==> src/rtl/grid_loader_if.sv <==
// Stream-in, memory write port and status bundle for grid_loader.
// No timing of its own; registers live in the loader.
// Source drives start/in_*, loader owns in_ready and every result signal.
interface grid_loader_if #(
  parameter int ADDR_W = 17
);
  logic              start;
  logic [7:0]        in_data;
  logic              in_valid;
  logic              in_last;
  logic              in_ready;
  logic [ADDR_W-1:0] write_addr;
  logic              write_val;
  logic              write_en;
  logic              done;
  logic              error;
  logic [ADDR_W:0]   grid_cols;
  logic [ADDR_W:0]   grid_rows;
  logic [ADDR_W:0]   ones_count;

  // Environment side: byte source, memory sink and solver
  modport master (
    output start, in_data, in_valid, in_last,
    input  in_ready, write_addr, write_val, write_en, done, error,
           grid_cols, grid_rows, ones_count
  );

  // Loader side
  modport slave (
    input  start, in_data, in_valid, in_last,
    output in_ready, write_addr, write_val, write_en, done, error,
           grid_cols, grid_rows, ones_count
  );
endinterface

==> src/rtl/grid_loader.sv <==
// Parses an ASCII '@'/'.' grid stream into row-major 1-bit memory writes and grid stats.
// Latency: write strobe, done and error are registered, one cycle after the accepting edge.
// Backpressure: in_ready is high for the whole LOAD state, one byte per cycle, never stalls.
// Build option GRID_LOADER_CR_SKIP_EN: '\r' is skipped (CRLF input) instead of being illegal.
module grid_loader #(
  parameter int ADDR_W = 17
) (
  input  logic         clk,
  input  logic         rst_n,
  grid_loader_if.slave bus
);

  localparam logic [7:0] CH_AT  = 8'h40;
  localparam logic [7:0] CH_DOT = 8'h2E;
  localparam logic [7:0] CH_LF  = 8'h0A;
`ifdef GRID_LOADER_CR_SKIP_EN
  localparam logic [7:0] CH_CR  = 8'h0D;
`endif
  localparam logic [ADDR_W-1:0] ONE_A = ADDR_W'(1);
  localparam logic [ADDR_W:0]   ONE_C = (ADDR_W+1)'(1);

  typedef enum logic [1:0] {
    ST_IDLE,
    ST_LOAD,
    ST_DONE,
    ST_ERROR
  } state_t;

  state_t            state, state_nxt;
  logic [ADDR_W-1:0] addr, addr_nxt;
  logic              full, full_nxt;
  logic [ADDR_W:0]   col, col_nxt;
  logic [ADDR_W:0]   cols, cols_nxt;
  logic [ADDR_W:0]   rows, rows_nxt;
  logic [ADDR_W:0]   ones, ones_nxt;
  logic [ADDR_W-1:0] wr_addr_q, wr_addr_nxt;
  logic              wr_val_q, wr_val_nxt;
  logic              wr_en_q, wr_en_nxt;
  logic              is_cell;
  logic              is_nl;
  logic              is_skip;
  logic              bad;

  // Next-state and datapath: classify the byte, write cells, close lines, pick the exit state
  always_comb begin
    state_nxt   = state;
    addr_nxt    = addr;
    full_nxt    = full;
    col_nxt     = col;
    cols_nxt    = cols;
    rows_nxt    = rows;
    ones_nxt    = ones;
    wr_addr_nxt = wr_addr_q;
    wr_val_nxt  = wr_val_q;
    wr_en_nxt   = 1'b0;
    is_cell     = (bus.in_data == CH_AT) || (bus.in_data == CH_DOT);
    is_nl       = (bus.in_data == CH_LF);
`ifdef GRID_LOADER_CR_SKIP_EN
    is_skip     = (bus.in_data == CH_CR);
`else
    is_skip     = 1'b0;
`endif
    bad         = 1'b0;

    unique case (state)
      ST_LOAD: begin
        if (bus.in_valid) begin
          if (is_cell) begin
            // Once addr has wrapped, every cell slot is used: refuse rather than overwrite
            if (full) begin
              bad = 1'b1;
            end else begin
              wr_en_nxt   = 1'b1;
              wr_addr_nxt = addr;
              wr_val_nxt  = (bus.in_data == CH_AT);
              addr_nxt    = addr + ONE_A;
              if (addr == '1) full_nxt = 1'b1;
              col_nxt = col + ONE_C;
              if (bus.in_data == CH_AT) ones_nxt = ones + ONE_C;
            end
          end else if (!is_nl && !is_skip) begin
            bad = 1'b1;
          end

          // A '\n' or the final byte closes a non-empty line; the first line fixes the width
          if (!bad && (is_nl || bus.in_last) && (col_nxt != '0)) begin
            if (rows == '0) begin
              cols_nxt = col_nxt;
              rows_nxt = ONE_C;
              col_nxt  = '0;
            end else if (col_nxt == cols) begin
              rows_nxt = rows + ONE_C;
              col_nxt  = '0;
            end else begin
              bad = 1'b1;
            end
          end

          if (bad) begin
            state_nxt = ST_ERROR;
          end else if (bus.in_last) begin
            state_nxt = ST_DONE;
          end
        end
      end
      default: begin
        // IDLE, DONE and ERROR all wait for start; status is derived from state, so it clears too
        if (bus.start) begin
          addr_nxt  = '0;
          full_nxt  = 1'b0;
          col_nxt   = '0;
          cols_nxt  = '0;
          rows_nxt  = '0;
          ones_nxt  = '0;
          state_nxt = ST_LOAD;
        end
      end
    endcase
  end

  // State register
  always_ff @(posedge clk or negedge rst_n) begin
    if (!rst_n) begin
      state <= ST_IDLE;
    end else begin
      state <= state_nxt;
    end
  end

  // Address, line and count registers
  always_ff @(posedge clk or negedge rst_n) begin
    if (!rst_n) begin
      addr <= '0;
      full <= 1'b0;
      col  <= '0;
      cols <= '0;
      rows <= '0;
      ones <= '0;
    end else begin
      addr <= addr_nxt;
      full <= full_nxt;
      col  <= col_nxt;
      cols <= cols_nxt;
      rows <= rows_nxt;
      ones <= ones_nxt;
    end
  end

  // Registered memory write port; strobe lasts exactly one cycle per accepted cell
  always_ff @(posedge clk or negedge rst_n) begin
    if (!rst_n) begin
      wr_addr_q <= '0;
      wr_val_q  <= 1'b0;
      wr_en_q   <= 1'b0;
    end else begin
      wr_addr_q <= wr_addr_nxt;
      wr_val_q  <= wr_val_nxt;
      wr_en_q   <= wr_en_nxt;
    end
  end

  assign bus.in_ready   = (state == ST_LOAD);
  assign bus.done       = (state == ST_DONE);
  assign bus.error      = (state == ST_ERROR);
  assign bus.write_addr = wr_addr_q;
  assign bus.write_val  = wr_val_q;
  assign bus.write_en   = wr_en_q;
  assign bus.grid_cols  = cols;
  assign bus.grid_rows  = rows;
  assign bus.ones_count = ones;

endmodule

==> src/flat_wrapper.sv <==
// flat-port wrapper written by rule: the top's interface ports become plain ports
module grid_loader_flat 
#(
  parameter int ADDR_W = 17
)
  (clk, rst_n, bus_start, bus_in_data, bus_in_valid, bus_in_last, bus_in_ready, bus_write_addr, bus_write_val, bus_write_en, bus_done, bus_error, bus_grid_cols, bus_grid_rows, bus_ones_count);
  grid_loader_if #(.ADDR_W(ADDR_W)) bus_i ();
  input  logic clk;
  input  logic rst_n;
  input wire logic [$bits(bus_i.start)-1:0] bus_start;
  input wire logic [$bits(bus_i.in_data)-1:0] bus_in_data;
  input wire logic [$bits(bus_i.in_valid)-1:0] bus_in_valid;
  input wire logic [$bits(bus_i.in_last)-1:0] bus_in_last;
  output wire logic [$bits(bus_i.in_ready)-1:0] bus_in_ready;
  output wire logic [$bits(bus_i.write_addr)-1:0] bus_write_addr;
  output wire logic [$bits(bus_i.write_val)-1:0] bus_write_val;
  output wire logic [$bits(bus_i.write_en)-1:0] bus_write_en;
  output wire logic [$bits(bus_i.done)-1:0] bus_done;
  output wire logic [$bits(bus_i.error)-1:0] bus_error;
  output wire logic [$bits(bus_i.grid_cols)-1:0] bus_grid_cols;
  output wire logic [$bits(bus_i.grid_rows)-1:0] bus_grid_rows;
  output wire logic [$bits(bus_i.ones_count)-1:0] bus_ones_count;
  assign bus_i.start = bus_start;
  assign bus_i.in_data = bus_in_data;
  assign bus_i.in_valid = bus_in_valid;
  assign bus_i.in_last = bus_in_last;
  assign bus_in_ready = bus_i.in_ready;
  assign bus_write_addr = bus_i.write_addr;
  assign bus_write_val = bus_i.write_val;
  assign bus_write_en = bus_i.write_en;
  assign bus_done = bus_i.done;
  assign bus_error = bus_i.error;
  assign bus_grid_cols = bus_i.grid_cols;
  assign bus_grid_rows = bus_i.grid_rows;
  assign bus_ones_count = bus_i.ones_count;
  grid_loader #(.ADDR_W(ADDR_W)) u_core (.clk(clk), .rst_n(rst_n), .bus(bus_i));
endmodule
==> config.mk <==
export PLATFORM = asap7
export DESIGN_NAME = grid_loader_flat
export DESIGN_NICKNAME = d
export VERILOG_FILES = /design/src/rtl/grid_loader_if.sv /design/src/rtl/grid_loader.sv /design/src/flat_wrapper.sv
export SDC_FILE = /design/constraint.sdc
export NUM_CORES = 1
export LEC_CHECK = 0
export ABC_CLOCK_PERIOD_IN_PS = 710
export BUFFER_PORTS_ARGS = -buffer_cell BUFx4_ASAP7_75t_R
export CAP_MARGIN = 5
export CORE_AREA = 2 2 18 18.2
export CORNER = TC
export DETAILED_ROUTE_END_ITERATION = 6
export DIE_AREA = 0 0 20 20.2
export SLEW_MARGIN = 40
export SYNTH_ARGS = -nofsm -noshare
export SYNTH_HDL_FRONTEND = slang
export SYNTH_SLANG_ARGS = --single-unit
==> constraint.sdc <==
# times in ps, capacitances in fF
create_clock -name clk -period 710 [get_ports clk]
set_clock_uncertainty 5 [all_clocks]
set_input_delay 106.5 -clock clk [delete_from_list [all_inputs] [get_ports clk]]
set_output_delay 106.5 -clock clk [all_outputs]
set_load 2 [all_outputs]
* After elaboration in Yosys (flattened, before gate mapping)
Index checks and enable logic that the tools add are counted.
** Cells by class
- Add/sub/neg operators :: 4
- Equal/unequal tests :: 16
- Multiplexer cells :: 54
- Bitwise operators :: 1
- Reduce and logical (&&, ||, !) cells :: 16
** Operators with widths (count)
- 2-to-1 mux 18 bit :: 24
- 2-to-1 mux 17 bit :: 5
- adder 18 x 1 -> 18 bit, second input constant :: 3
- 2-to-1 mux 1 bit :: 20
- equality test 18 bit :: 1
- zero test 18 bit :: 1
- nonzero test 18 bit :: 1
- adder 17 x 1 -> 17 bit, second input constant :: 1
- equality test 17 bit, second input constant :: 1
- AND reduction 4 bit :: 4
- 2-to-1 mux 2 bit :: 5
- equality test 8 x 4 -> 1 bit, second input constant :: 1
- equality test 8 x 6 -> 1 bit, second input constant :: 1
- equality test 8 x 7 -> 1 bit, second input constant :: 1
- inequality test 2 x 1 -> 1 bit, second input constant :: 4
- AND reduction 3 bit :: 2
- AND reduction 5 bit :: 1
- equality test 2 bit, second input constant :: 2
- inequality test 2 bit, second input constant :: 2
- inequality test 3 x 1 -> 1 bit, second input constant :: 1
- inequality test 3 x 2 -> 1 bit, second input constant :: 1
- equality test 2 x 1 -> 1 bit, second input constant :: 1
- logical AND 1 bit :: 2
- logical OR 1 bit :: 2
- 4 further kinds :: 4
** Word-level totals
- Bits in registers :: 111
- Input port bits :: 13
- Output and inout bits :: 76
- Logic and storage cells :: 101

* Longest topological paths before layout
Gate-level depths: netlist of the first run.
- Word-level depth :: 14
- Depth in mapped cells :: 14
- Depth with buffers taken out :: 10

* Least setup slack after synthesis of the first run
Ideal clock, no wire load.
- Path kind :: input -> register
- Start point :: input bus_in_data[5]
- End point :: register u_core.rows[1], in the netlist u_core.bus.grid_rows[1]
- Setup time :: 20.6 ps
- Arrival time :: 542.7 ps
- Data required time :: 684.4 ps
- Slack :: 141.6 ps
- Stages on the path :: 14
- Buffers on the path :: 4
- Path through :: OR2x2 > OR5x1 > BUFx2 > AO21x1 > BUFx2 > OR4x1 > XOR2x2 > XNOR2x2 > AND5x1 > AO21x1 > BUFx2 > NAND2x1 > BUFx6f > AO221x2
** On the way
- Longest elaborated chain between the ends :: 10
- Elaborated cells between the ends (all ways) :: 20
- Those cells by class :: 6 x eq/ne; 7 x mux; 7 x reduce/logical
** Ends and longest elaborated chain
- from (decl) :: RTL line flat_wrapper.sv:11 : input wire logic [$bits(bus_i.in_data)-1:0] bus_in_data;
- parallel branches: the longest is 9 deep, another holds 2-to-1 mux 18 bit
- AND reduction 4 bit (no line) (*)
- to (signal assigned) :: RTL line grid_loader.sv:144 : rows <= rows_nxt;
- to (decl) :: RTL line grid_loader.sv:34 : logic [ADDR_W:0] rows, rows_nxt;
Mark *: on every way between the ends. The select of a mux whose other input is x is not followed.
A chain may end at the register's enable or synchronous reset.

* Worst setup path after layout of the first run
- Start point :: register u_core.col[4]
- End point :: register u_core.rows[1], in the netlist u_core.bus.grid_rows[1]
** On the way
- Longest elaborated chain between the ends :: 9
- Elaborated cells between the ends (all ways) :: 11
- Those cells by class :: 1 x add/sub; 3 x eq/ne; 4 x mux; 3 x reduce/logical
** Ends and longest elaborated chain
- from (decl) :: RTL line grid_loader.sv:32 : logic [ADDR_W:0] col, col_nxt;
- from (signal assigned) :: RTL line grid_loader.sv:142 : col <= col_nxt;
- adder 18 x 1 -> 18 bit :: RTL line grid_loader.sv:78 : col_nxt = col + ONE_C;
- 2-to-1 mux 18 bit :: RTL line grid_loader.sv:70 : if (full) begin
- 2-to-1 mux 18 bit (*) :: RTL line grid_loader.sv:68 : if (is_cell) begin
- 2-to-1 mux 18 bit (*) :: RTL line grid_loader.sv:67 : if (bus.in_valid) begin
- 2-to-1 mux 18 bit (*) :: RTL line grid_loader.sv:65 : unique case (state)
- nonzero test 18 bit :: RTL line grid_loader.sv:86 : if (!bad && (is_nl || bus.in_last) && (col_nxt != '0)) begin
- logical AND 1 bit :: RTL line grid_loader.sv:86
- inequality test 2 x 1 -> 1 bit (no line)
- AND reduction 4 bit (no line) (*)
Every way passes the cells marked *; elsewhere a longest branch is shown, timed or not. The select of a mux whose other input is x is not followed.

==> flow_metrics.py, run 1 <==
metrics = {
    "critical_path": {
        "startpoint_type": "register",
        "crit_end": "u_core.bus.grid_rows[1]$_DFFE_PN0P_",
        "end_kind": "register",
        "critPathLaunch": "u_core.col[4]$_DFFE_PN0P_",
        "rr_worst_depth": 10,
        "cp_data_required_time_ps": 758,
        "crit_type": "register to register",
        "rrSetupSlack_ps": 87,
        "r2r_start": "u_core.col[4]$_DFFE_PN0P_",
        "r2r-end": "u_core.bus.grid_rows[1]$_DFFE_PN0P_",
        "crit_fanout": 12,
        "worst_ep_arrival_time_ps": 671,
    },
    "sta": {
        "slew_violations": 0,
        "min_period_ps": 623,
        "setup_viol": 0,
        "setup_slack_ps": 86.6,
        "tightest_slew_ps": 165,
        "max_freq_ghz": 1.60,
        "relSlewSlack": 0.483,
        "hold_ws_ps": 27.1,
        "fin_crit_sh": 0.878,
        "setup_tns_ps": 0,
        "rsz0062_at_grt": "no",
        "hold_violations": 0,
    },
    "place": {
        "dpl_worst_slack_ps": 72.9,
        "place_hpwl_um": 1840,
        "port_buffers": 88,
        "gp_congestion": 0.565,
        "postPlaceCellArea_um2": 118,
        "placedCellCount": 1053,
    },
    "routing": {
        "routedWlPerCell_um": 2.30,
        "drt-initial-drc-count": 184,
        "ant_nets": 0,
        "first_pass_iters": 4,
        "vias_per_cell": 7.30,
        "wl_m2_um": 982,
        "drc": 0,
        "wl_um": 2470,
        "dr_wl_m4_um": 213,
        "via_count": 7819,
        "wl_m3_um": 1190,
    },
    "clock_tree": {
        "holdBufCountCts": 0,
        "clock_path_buffers": 2,
        "cts_resized": 0,
        "cts_sinks": 111,
        "insertion_delay_ps": 72,
        "cts_root_buffer": "BUFx4",
        "cts_tree": "built",
        "cts_setup_buffers": 0,
        "numCtsBuffers": 9,
        "h-tree-depth": 3,
        "clk_pin_slew_ps": 38,
    },
    "status": {
        "outcome": "finished, final reports clean",
    },
    "pwr": {
        "p_leak_nw": 101,
        "finalPower_uw": 564,
        "ir_worst_vdd_v": 0.00139,
        "powerDensity_nw_per_um2": 4640,
    },
    "cells_and_area": {
        "fin_util": 0.478,
        "fin_cells": 1071,
        "fin_area_um2": 121,
        "syn_to_final_growth_pct": 18.2,
        "final_cell_mix": "DFFASRHQNx1, TIEHIx1, INVx1",
        "layout-drive-gt1-share": 0.284,
        "nets": 961,
        "diodes": 0,
    },
    "flow_run": {
        "drv_cap": 0,
    },
    "floorplanning": {
        "die-area_um2": 404,
        "initial_core_util": 0.405,
        "num_io_pins": 89,
        "core_area_um2": 254,
        "die_y_um": 20.2,
        "fp-row-count": 59,
        "die_w_um": 20,
    },
    "grt": {
        "grt_max_degree": 69,
        "grtUsageTotal": 0.0725,
        "grt_pass1_wl_um": 3820,
        "grt_pass1_vias": 7018,
        "overflow": 0,
    },
    "logic_synthesis": {
        "synth_warnings": 1,
        "netlist_instances": 759,
        "ys_ff_latch": 111,
        "syn_area_um2": 103,
        "synth_cell_types": 38,
        "yosysSeqAreaShare": 0.410,
        "avgSynthCellArea_um2": 0.135,
    },
    "hold_path": {
        "hold_class": "input pin to async pin",
    },
}
## routing by layer
layer  GRT usage  vias up  share of wire
M1             -     2909              -
M7             0        -              0
M2         0.170     4432           0.40
M5        0.0206        0          0.034
M4        0.0217       67          0.086
M3         0.142      411           0.48
M6             0        0              0
## sequential cells by signal (all words and copies together), names as in the netlist
name / count
u_core.bus.write_addr: 17
u_core.state: 2
u_core.bus.grid_cols: 18
u_core.col: 18
u_core.addr: 17
u_core.bus.write_en: 1
u_core.bus.ones_count: 18
u_core.bus.grid_rows: 18
u_core.bus.write_val: 1
u_core.full: 1
## worst min path at each step
stage                               start                                   end  slack (ps)  cells past startpoint
5_1_grt                             rst_n  u_core.bus.write_addr[6]$_DFFE_PN0P_          25                      1
3_3_place_gp   u_core.col[17]$_DFFE_PN0P_            u_core.col[17]$_DFFE_PN0P_          56                      1
3_5_place_dp   u_core.col[17]$_DFFE_PN0P_            u_core.col[17]$_DFFE_PN0P_          56                      1
2_1_floorplan  u_core.col[17]$_DFFE_PN0P_            u_core.col[17]$_DFFE_PN0P_          53                      1
6_report                            rst_n  u_core.bus.write_addr[6]$_DFFE_PN0P_          27                      1
4_1_cts                         bus_start           u_core.state[1]$_DFFE_PN0P_          40                      2
## critical path: stages (launching register included)
cell	delay [ps]
DFFASRHQNx1	102
OR5x1	79
OR3x1	44
OR4x1	46
OR4x1	53
AO21x1	27
OR5x1	58
OAI22x1	54
NOR2x1	30
NAND2x1	52
AO221x2	48
## power breakdown
group | switching [mW] | internal, mW
registers | 0.0311 | 0.151
clock network | 0.0713 | 0.0315
logic | 0.169 | 0.110
total | 0.271 | 0.293
## kinds of logic after synthesis
group           Yosys count  share of synthesized area
simple gates            272                      0.244
flops                   111                      0.410
compound gates          197                      0.213
buf+inv                 140                     0.0724
other cells               1                   0.000426
xor+xnor                 38                     0.0594
## synth_stat cells
cell,number,area share
DFFASRHQNx1,111,0.41
INVx1,103,0.044
AO21x1,68,0.058
AND3x1,50,0.043
NAND2x1,45,0.038
OR3x1,39,0.033
OA21x2,34,0.034
AND2x2,33,0.028
XNOR2x2,32,0.050
BUFx2,31,0.022
NOR2x1,25,0.021
OR4x1,23,0.023
OA211x2,20,0.023
AND4x1,19,0.019
OAI21x1,19,0.022
OR2x2,17,0.014
AOI21x1,16,0.018
OAI22x1,13,0.018
AND5x1,10,0.011
AO32x1,9,0.010
OR5x1,9,0.010
AOI211x1,6,0.010
XOR2x2,6,0.0094
AO221x1,3,0.0043
BUFx6f,3,0.0043
AO211x2,2,0.0045
BUFx3,2,0.0017
AO221x2,1,0.0016
AO22x1,1,0.0013
AO22x2,1,0.0014
AO31x2,1,0.0023
AOI22x1,1,0.0014
INVx2,1,0.00057
NAND2x2,1,0.0014
NOR3x1,1,0.0016
OA31x2,1,0.0021
OA33x2,1,0.0014
TIEHIx1,1,0.00043
## area by class of cell
class                           instances  area, um^2
Timing Repair Buffer                  104        11.0
Multi-Input combinational cell        507        53.1
Fill cell                            1359         132
Tie cell                              111        4.86
Inverter                              104        4.56
Tap cell                              118        3.44
Sequential cell                       111        42.1
Clock inverter                          6        1.34
Clock buffer                           10       0.991
Power figures use the tool's default switching activity.
==> run 2, diff against run 1 <==
Settings changed: ABC_AREA set to 1, ABC_CLOCK_PERIOD_IN_PS 710 to 550, CORE_AREA 2 2 18 18.2 to 2 2 19.4 19.6, DIE_AREA 0 0 20 20.2 to 0 0 21.4 21.6.
Clock period 710 ps to 550 ps, I/O delays scaled along.
==> run 2 against run 1 <==
Setup slack worse by 54 ps; cell count rose by 18%; sequential power is 6% lower; largest power group unchanged.
==> flow_metrics.py, run 2 <==
metrics = {
    "status": {
        "outcome": "finished, final reports clean",
    },
    "pwr": {
        "powerDensity_nw_per_um2": 4450,
        "combPwrFrac": 0.512,
        "switching_share": 0.551,
        "finalPower_uw": 625,
        "p_sw_uw": 344,
        "p_clk_frac": 0.214,
        "internal_power_uw": 281,
        "p_seq_frac": 0.274,
        "ir_worst_vdd_v": 0.00283,
        "p_leak_nw": 115,
    },
    "clock_tree": {
        "cts_sinks": 111,
        "h-tree-depth": 3,
        "holdBufCountCts": 0,
        "insertion_delay_ps": 72,
        "numCtsBuffers": 9,
        "clock_path_buffers": 2,
        "cts_root_buffer": "BUFx4",
        "cts_setup_buffers": 0,
        "cts_tree": "built",
        "clk_pin_slew_ps": 37,
        "cts_resized": 0,
    },
    "cells_and_area": {
        "syn_to_final_growth_pct": 15.4,
        "diodes": 0,
        "nets": 1140,
        "layout-drive-gt1-share": 0.216,
        "final_cell_mix": "INVx1, NAND2x1, DFFASRHQNx1, TIEHIx1, NOR2x1",
        "layout_commonest_cell": "INVx1",
    },
    "logic_synthesis": {
        "synth_warnings": 1,
        "netlist_instances": 934,
        "yosysMostFrequentCell": "INVx1",
        "yosys-top-cells-count": "INVx1, NAND2x1, DFFASRHQNx1, NOR2x1, OAI21x1",
        "netlist_top_cells_area": "DFFASRHQNx1, NAND2x1, NOR2x1",
        "synth_cell_types": 37,
        "ys_ff_latch": 111,
        "avgSynthCellArea_um2": 0.130,
        "synthFlopType": "DFFASRHQNx1",
        "ys_async_sr_fraction": 1.00,
        "yosysTopAreaCell": "DFFASRHQNx1",
        "synth_top_area_share": 0.346,
        "syn_area_um2": 122,
        "yosysSeqAreaShare": 0.346,
    },
    "sta": {
        "slew_violations": 0,
        "max_freq_ghz": 1.93,
        "relSlewSlack": 0.518,
        "hold_violations": 0,
        "rsz0062_at_grt": "no",
        "hold_ws_ps": 7.35,
        "setup_tns_ps": 0,
        "min_period_ps": 518,
        "fin_crit_sh": 0.941,
        "tightest_slew_ps": 154,
        "setup_viol": 0,
        "setup_slack_ps": 32.4,
    },
    "floorplanning": {
        "core_area_um2": 300,
        "num_io_pins": 89,
        "die_y_um": 21.6,
        "die-area_um2": 462,
        "die_w_um": 21.4,
        "fp-row-count": 64,
        "initial_core_util": 0.406,
    },
    "critical_path": {
        "worst_ep_arrival_time_ps": 568,
        "rrSetupSlack_ps": 32,
        "r2r_start": "u_core.col[1]$_DFFE_PN0P_",
        "cp_common_cell": "NAND2x1",
        "crit_family": "simple AND/OR/NAND/NOR gates",
        "cp_slowest_cell": "DFFASRHQNx1",
        "end_kind": "register",
        "r2r-end": "u_core.bus.grid_rows[11]$_DFFE_PN0P_",
        "crit_type": "register to register",
        "path_cells": "NOR2x2 -> NAND2x1 -> NOR2x1 -> NAND2x1 -> INVx1 -> NAND3x1 -> NAND2x1 -> NAND2x1 -> NOR2x1 -> NAND2x1 -> NOR2x1 -> AOI21x1 -> AOI21x1 -> AOI21x1 -> BUFx6f -> NAND3x2 -> NAND2x2",
        "rr_worst_depth": 17,
        "startpoint_type": "register",
        "path_buf_inv": 2,
        "cp_data_required_time_ps": 601,
        "slowest_delay_ps": 97,
        "crit_fanout": 18,
    },
    "grt": {
        "grt_pass1_wl_um": 4220,
        "grt_pass1_vias": 7787,
        "grt_max_degree": 34,
        "grtUsageTotal": 0.0709,
        "overflow": 0,
    },
    "routing": {
        "wl_m3_um": 1350,
        "ant_nets": 0,
        "drc": 0,
        "wl_um": 2690,
        "vias_per_cell": 6.74,
        "routedWlPerCell_um": 2.13,
        "first_pass_iters": 4,
        "wl_m2_um": 1060,
        "drt-initial-drc-count": 183,
        "via_count": 8492,
        "dr_wl_m4_um": 199,
    },
    "place": {
        "port_buffers": 88,
        "place_hpwl_um": 2050,
        "gp_congestion": 0.564,
        "dpl_worst_slack_ps": 24.8,
    },
    "hold_path": {
        "hold_class": "input pin to async pin",
    },
    "flow_run": {
        "drv_cap": 0,
    },
}
==> run 2: cell types whose count changed after synthesis, sizes merged, moves of 16 or more <==
cell   delta
OAI21    +46
OA21     -16
NOR2     +87
NAND2    +96
OR3      -27
XOR2     +21
INV      +55
NAND3    +44
OA211    -18
XNOR2    -32
OR2      -16
==> run 2: stage by stage <==
stage | area (um^2) | util | instances
floorplan | 126 | - | 1044
global placement | 137 | 0.459 | 1242
finish | 140 | 0.469 | 1260
CTS | 140 | 0.469 | 1260
detailed placement | 138 | 0.461 | 1244
global route | 140 | 0.469 | 1260
==> run 2: power by group through the flow <==
stage	Clock [mW]	Sequential, mW	Combinational [mW]
CTS	0.136	0.171	0.324
detailed placement	0	0.177	0.323
global placement	0	0.177	0.320
global route	0.142	0.172	0.337
floorplan	0	0.176	0.264
finish	0.134	0.171	0.320
==> run 2: how the worst max path moves through the flow <==
stage,startpoint,to,depth (start not counted),slack [ps]
global route,u_core.col[1]$_DFFE_PN0P_,u_core.bus.grid_rows[11]$_DFFE_PN0P_,17,12
floorplan,bus_in_data[4],u_core.bus.grid_rows[16]$_DFFE_PN0P_,15,63
finish,u_core.col[1]$_DFFE_PN0P_,u_core.bus.grid_rows[11]$_DFFE_PN0P_,17,32
global placement,bus_in_data[6],u_core.bus.grid_rows[5]$_DFFE_PN0P_,20,29
detailed placement,bus_in_data[6],u_core.bus.grid_rows[16]$_DFFE_PN0P_,20,25
CTS,u_core.col[1]$_DFFE_PN0P_,u_core.bus.grid_rows[15]$_DFFE_PN0P_,17,37
==> run 2: worst register-to-register path, delay by kind of cell (launching register included) <==
kind                   cells  stage delay (ps)
flip-flops                 1               97
buffers and inverters      2               57
AO/OA/AOI/OAI              3               71
AND/OR/NAND/NOR           12              275
==> run 2: routing by layer <==
metal | global-route usage | vias to the layer above | share of wire
M1 | - | 3259 | -
M2 | 0.162 | 4805 | 0.40
M3 | 0.149 | 356 | 0.50
M4 | 0.0171 | 70 | 0.074
M5 | 0.0145 | 2 | 0.028
M6 | 0 | 0 | 0
M7 | 0 | - | 0
==> run 2: logic make-up (layout without fill, tap and decap cells) <==
family,after synthesis,count (layout),synth area share
xor gates and xnor gates,27,27,0.0356
other,1,111,0.000359
and+or+nand+nor,407,407,0.354
DFF,111,111,0.346
AOI/OAI and AO/OA,192,192,0.175
buffers and inverters,196,284,0.0894
==> run 2: final cells by class <==
class                      instances  area, um^2
tie                              111        4.86
sequential                       111        42.1
clock buffer                       9       0.919
clock inverter                     7        1.41
inverter                         159        7.16
multi-input combinational        626        68.7
tap                              128        3.73
timing repair buffer             109        11.6
fill                            1600         159
==> run 3, diff against run 2 <==
Settings changed: ABC_AREA 1 to unset, CORE_AREA 2 2 19.4 19.6 to 2 2 18 18.2, DIE_AREA 0 0 21.4 21.6 to 0 0 20 20.2.
==> run 3 against run 2 <==
Count of clock-buffer cells in the layout did not move; register-to-register slack got worse by 17 ps; cell area shrank 12%.
==> flow_metrics.py, run 3 (synthesis results as in run 1) <==
metrics = {
    "pwr": {
        "combPwrFrac": 0.518,
        "ir_worst_vdd_v": 0.00196,
        "p_seq_frac": 0.301,
        "internal_power_uw": 395,
        "p_clk_frac": 0.181,
        "p_leak_nw": 106,
        "p_sw_uw": 362,
        "powerDensity_nw_per_um2": 6100,
        "switching_share": 0.478,
    },
    "routing": {
        "dr_wl_m4_um": 240,
        "first_pass_iters": 4,
        "wl_m3_um": 1200,
        "vias_per_cell": 7.20,
        "routedWlPerCell_um": 2.27,
        "via_count": 7911,
        "wl_m2_um": 987,
        "drc": 0,
        "wl_um": 2500,
        "ant_nets": 0,
        "drt-initial-drc-count": 216,
    },
    "critical_path": {
        "crit_type": "register to register",
        "slowest_delay_ps": 71,
        "cp_data_required_time_ps": 601,
        "startpoint_type": "register",
        "path_cells": "OR5x1 -> OR3x1 -> OR4x1 -> OR4x1 -> AO21x1 -> OR5x1 -> OA211x2 -> OAI21x1 -> BUFx4f -> AO21x1",
        "cp_slowest_cell": "OR5x1",
        "end_kind": "register",
        "crit_fanout": 14,
        "worst_ep_arrival_time_ps": 586,
    },
    "sta": {
        "fin_crit_sh": 0.972,
        "max_freq_ghz": 1.87,
        "min_period_ps": 534,
        "setup_tns_ps": 0,
        "relSlewSlack": 0.550,
        "rsz0062_at_grt": "no",
        "hold_violations": 0,
        "slew_violations": 0,
        "tightest_slew_ps": 144,
        "setup_viol": 0,
    },
    "cells_and_area": {
        "syn_to_final_growth_pct": 20.9,
        "n_fill_cell": 1402,
        "nets": 988,
        "fin_area_um2": 124,
        "diodes": 0,
        "layout-drive-gt1-share": 0.304,
        "final_cell_mix": "DFFASRHQNx1, TIEHIx1, INVx1",
    },
    "grt": {
        "grt_pass1_wl_um": 3900,
        "use_m3": 0.146,
        "grt-busiest-layer": "M2",
        "grt_max_degree": 92,
        "use_m4": 0.0247,
        "overflow": 0,
        "grt_pass1_vias": 7104,
        "grtUsageTotal": 0.0738,
        "grt_use_m2": 0.175,
    },
    "clock_tree": {
        "cts_setup_buffers": 0,
        "h-tree-depth": 3,
        "clk_pin_slew_ps": 39,
        "clock_path_buffers": 2,
        "cts_tree": "built",
        "cts_root_buffer": "BUFx4",
        "numCtsBuffers": 9,
        "insertion_delay_ps": 72,
        "cts_sinks": 111,
    },
    "floorplanning": {
        "fp-row-count": 59,
        "die_w_um": 20,
        "initial_core_util": 0.405,
        "num_io_pins": 89,
        "die_y_um": 20.2,
        "die-area_um2": 404,
        "core_area_um2": 254,
    },
    "place": {
        "postPlaceCellArea_um2": 121,
        "port_buffers": 88,
        "gp_congestion": 0.573,
        "place_hpwl_um": 1900,
    },
    "hold_path": {
        "hold_class": "input pin to async pin",
    },
    "flow_run": {
        "drv_cap": 0,
    },
    "status": {
        "outcome": "finished, final reports clean",
    },
}
## run 3: cell types whose count changed in the layout (fill, tap and decap cells not counted), moves of 16 or more
| cell | delta |
|---|---|
| NOR2x1 | -76 |
| OA21x2 | +16 |
| NAND2x1 | -78 |
| OA211x2 | +18 |
| NAND3x1 | -34 |
| INVx1 | -46 |
| BUFx3 | +23 |
| OR3x1 | +27 |
| OR2x2 | +16 |
| NAND2x2 | -18 |
| XOR2x2 | -21 |
| XNOR2x2 | +32 |
| OAI21x1 | -46 |
## run 3: metal layers
metal,vias up,part of all wire
M7,-,0
M6,0,0
M3,431,0.48
M4,63,0.096
M5,0,0.026
M2,4454,0.40
M1,2963,-
## run 3: stage by stage
step	hold WS (ps)	cells	setup slack, ps	power, mW	utilization
after global routing	6.33	1098	1.62	0.788	0.489
after detailed placement	57.6	1079	5.32	0.623	0.475
after CTS	16.7	1095	12.5	0.758	0.485
final	10.1	1098	15.6	0.757	0.489
after floorplan	53.5	869	5.63	0.523	-
after global placement	57.1	1079	7.54	0.623	0.475
## run 3: power groups by stage
stage | clock, mW | sequential [mW] | combinational [mW]
finish | 0.137 | 0.228 | 0.392
global placement | 0 | 0.234 | 0.389
floorplan | 0 | 0.230 | 0.293
detailed placement | 0 | 0.234 | 0.389
global route | 0.147 | 0.231 | 0.411
CTS | 0.139 | 0.228 | 0.391
## run 3: worst paths after layout
kind,from,to,slack [ps],cells after the start
min,rst_n,u_core.bus.write_addr[6]$_DFFE_PN0P_,10,2
min in group clk,bus_start,u_core.state[1]$_DFFE_PN0P_,19,2
max in group asynchronous,rst_n,u_core.bus.grid_rows[16]$_DFFE_PN0P_,367,5
max reg2reg,u_core.col[0]$_DFFE_PN0P_,u_core.bus.grid_cols[5]$_DFFE_PN0P_,16,10
min reg2reg,u_core.addr[7]$_DFFE_PN0P_,u_core.addr[7]$_DFFE_PN0P_,56,1
max,u_core.col[0]$_DFFE_PN0P_,u_core.bus.grid_cols[5]$_DFFE_PN0P_,16,10
## run 3: cell type report
| type | instances | area, um^2 | share of cell area |
|---|---|---|---|
| Timing Repair Buffer | 131 | 13.5 | 0.109 |
| Multi-Input combinational cell | 507 | 53.1 | 0.428 |
| Clock inverter | 7 | 1.63 | 0.0132 |
| Clock buffer | 9 | 0.919 | 0.00740 |
| Tie cell | 111 | 4.86 | 0.0391 |
| Inverter | 104 | 4.56 | 0.0368 |
| Tap cell | 118 | 3.44 | 0.0277 |
| Sequential cell | 111 | 42.1 | 0.339 |
## run 3: critical path: cells and delay by family, from the launching register on
family | cells | cell delay [ps]
compound gates | 4 | 128
buf+inv | 1 | 40
flops | 1 | 70
simple gates | 5 | 271
## run 3: repair_timing
action                                  CTS  global route
hold buffers                              0             1
endpoints found under the setup margin    0            19
endpoints found under the hold margin     0            11
resized for setup                         0             1
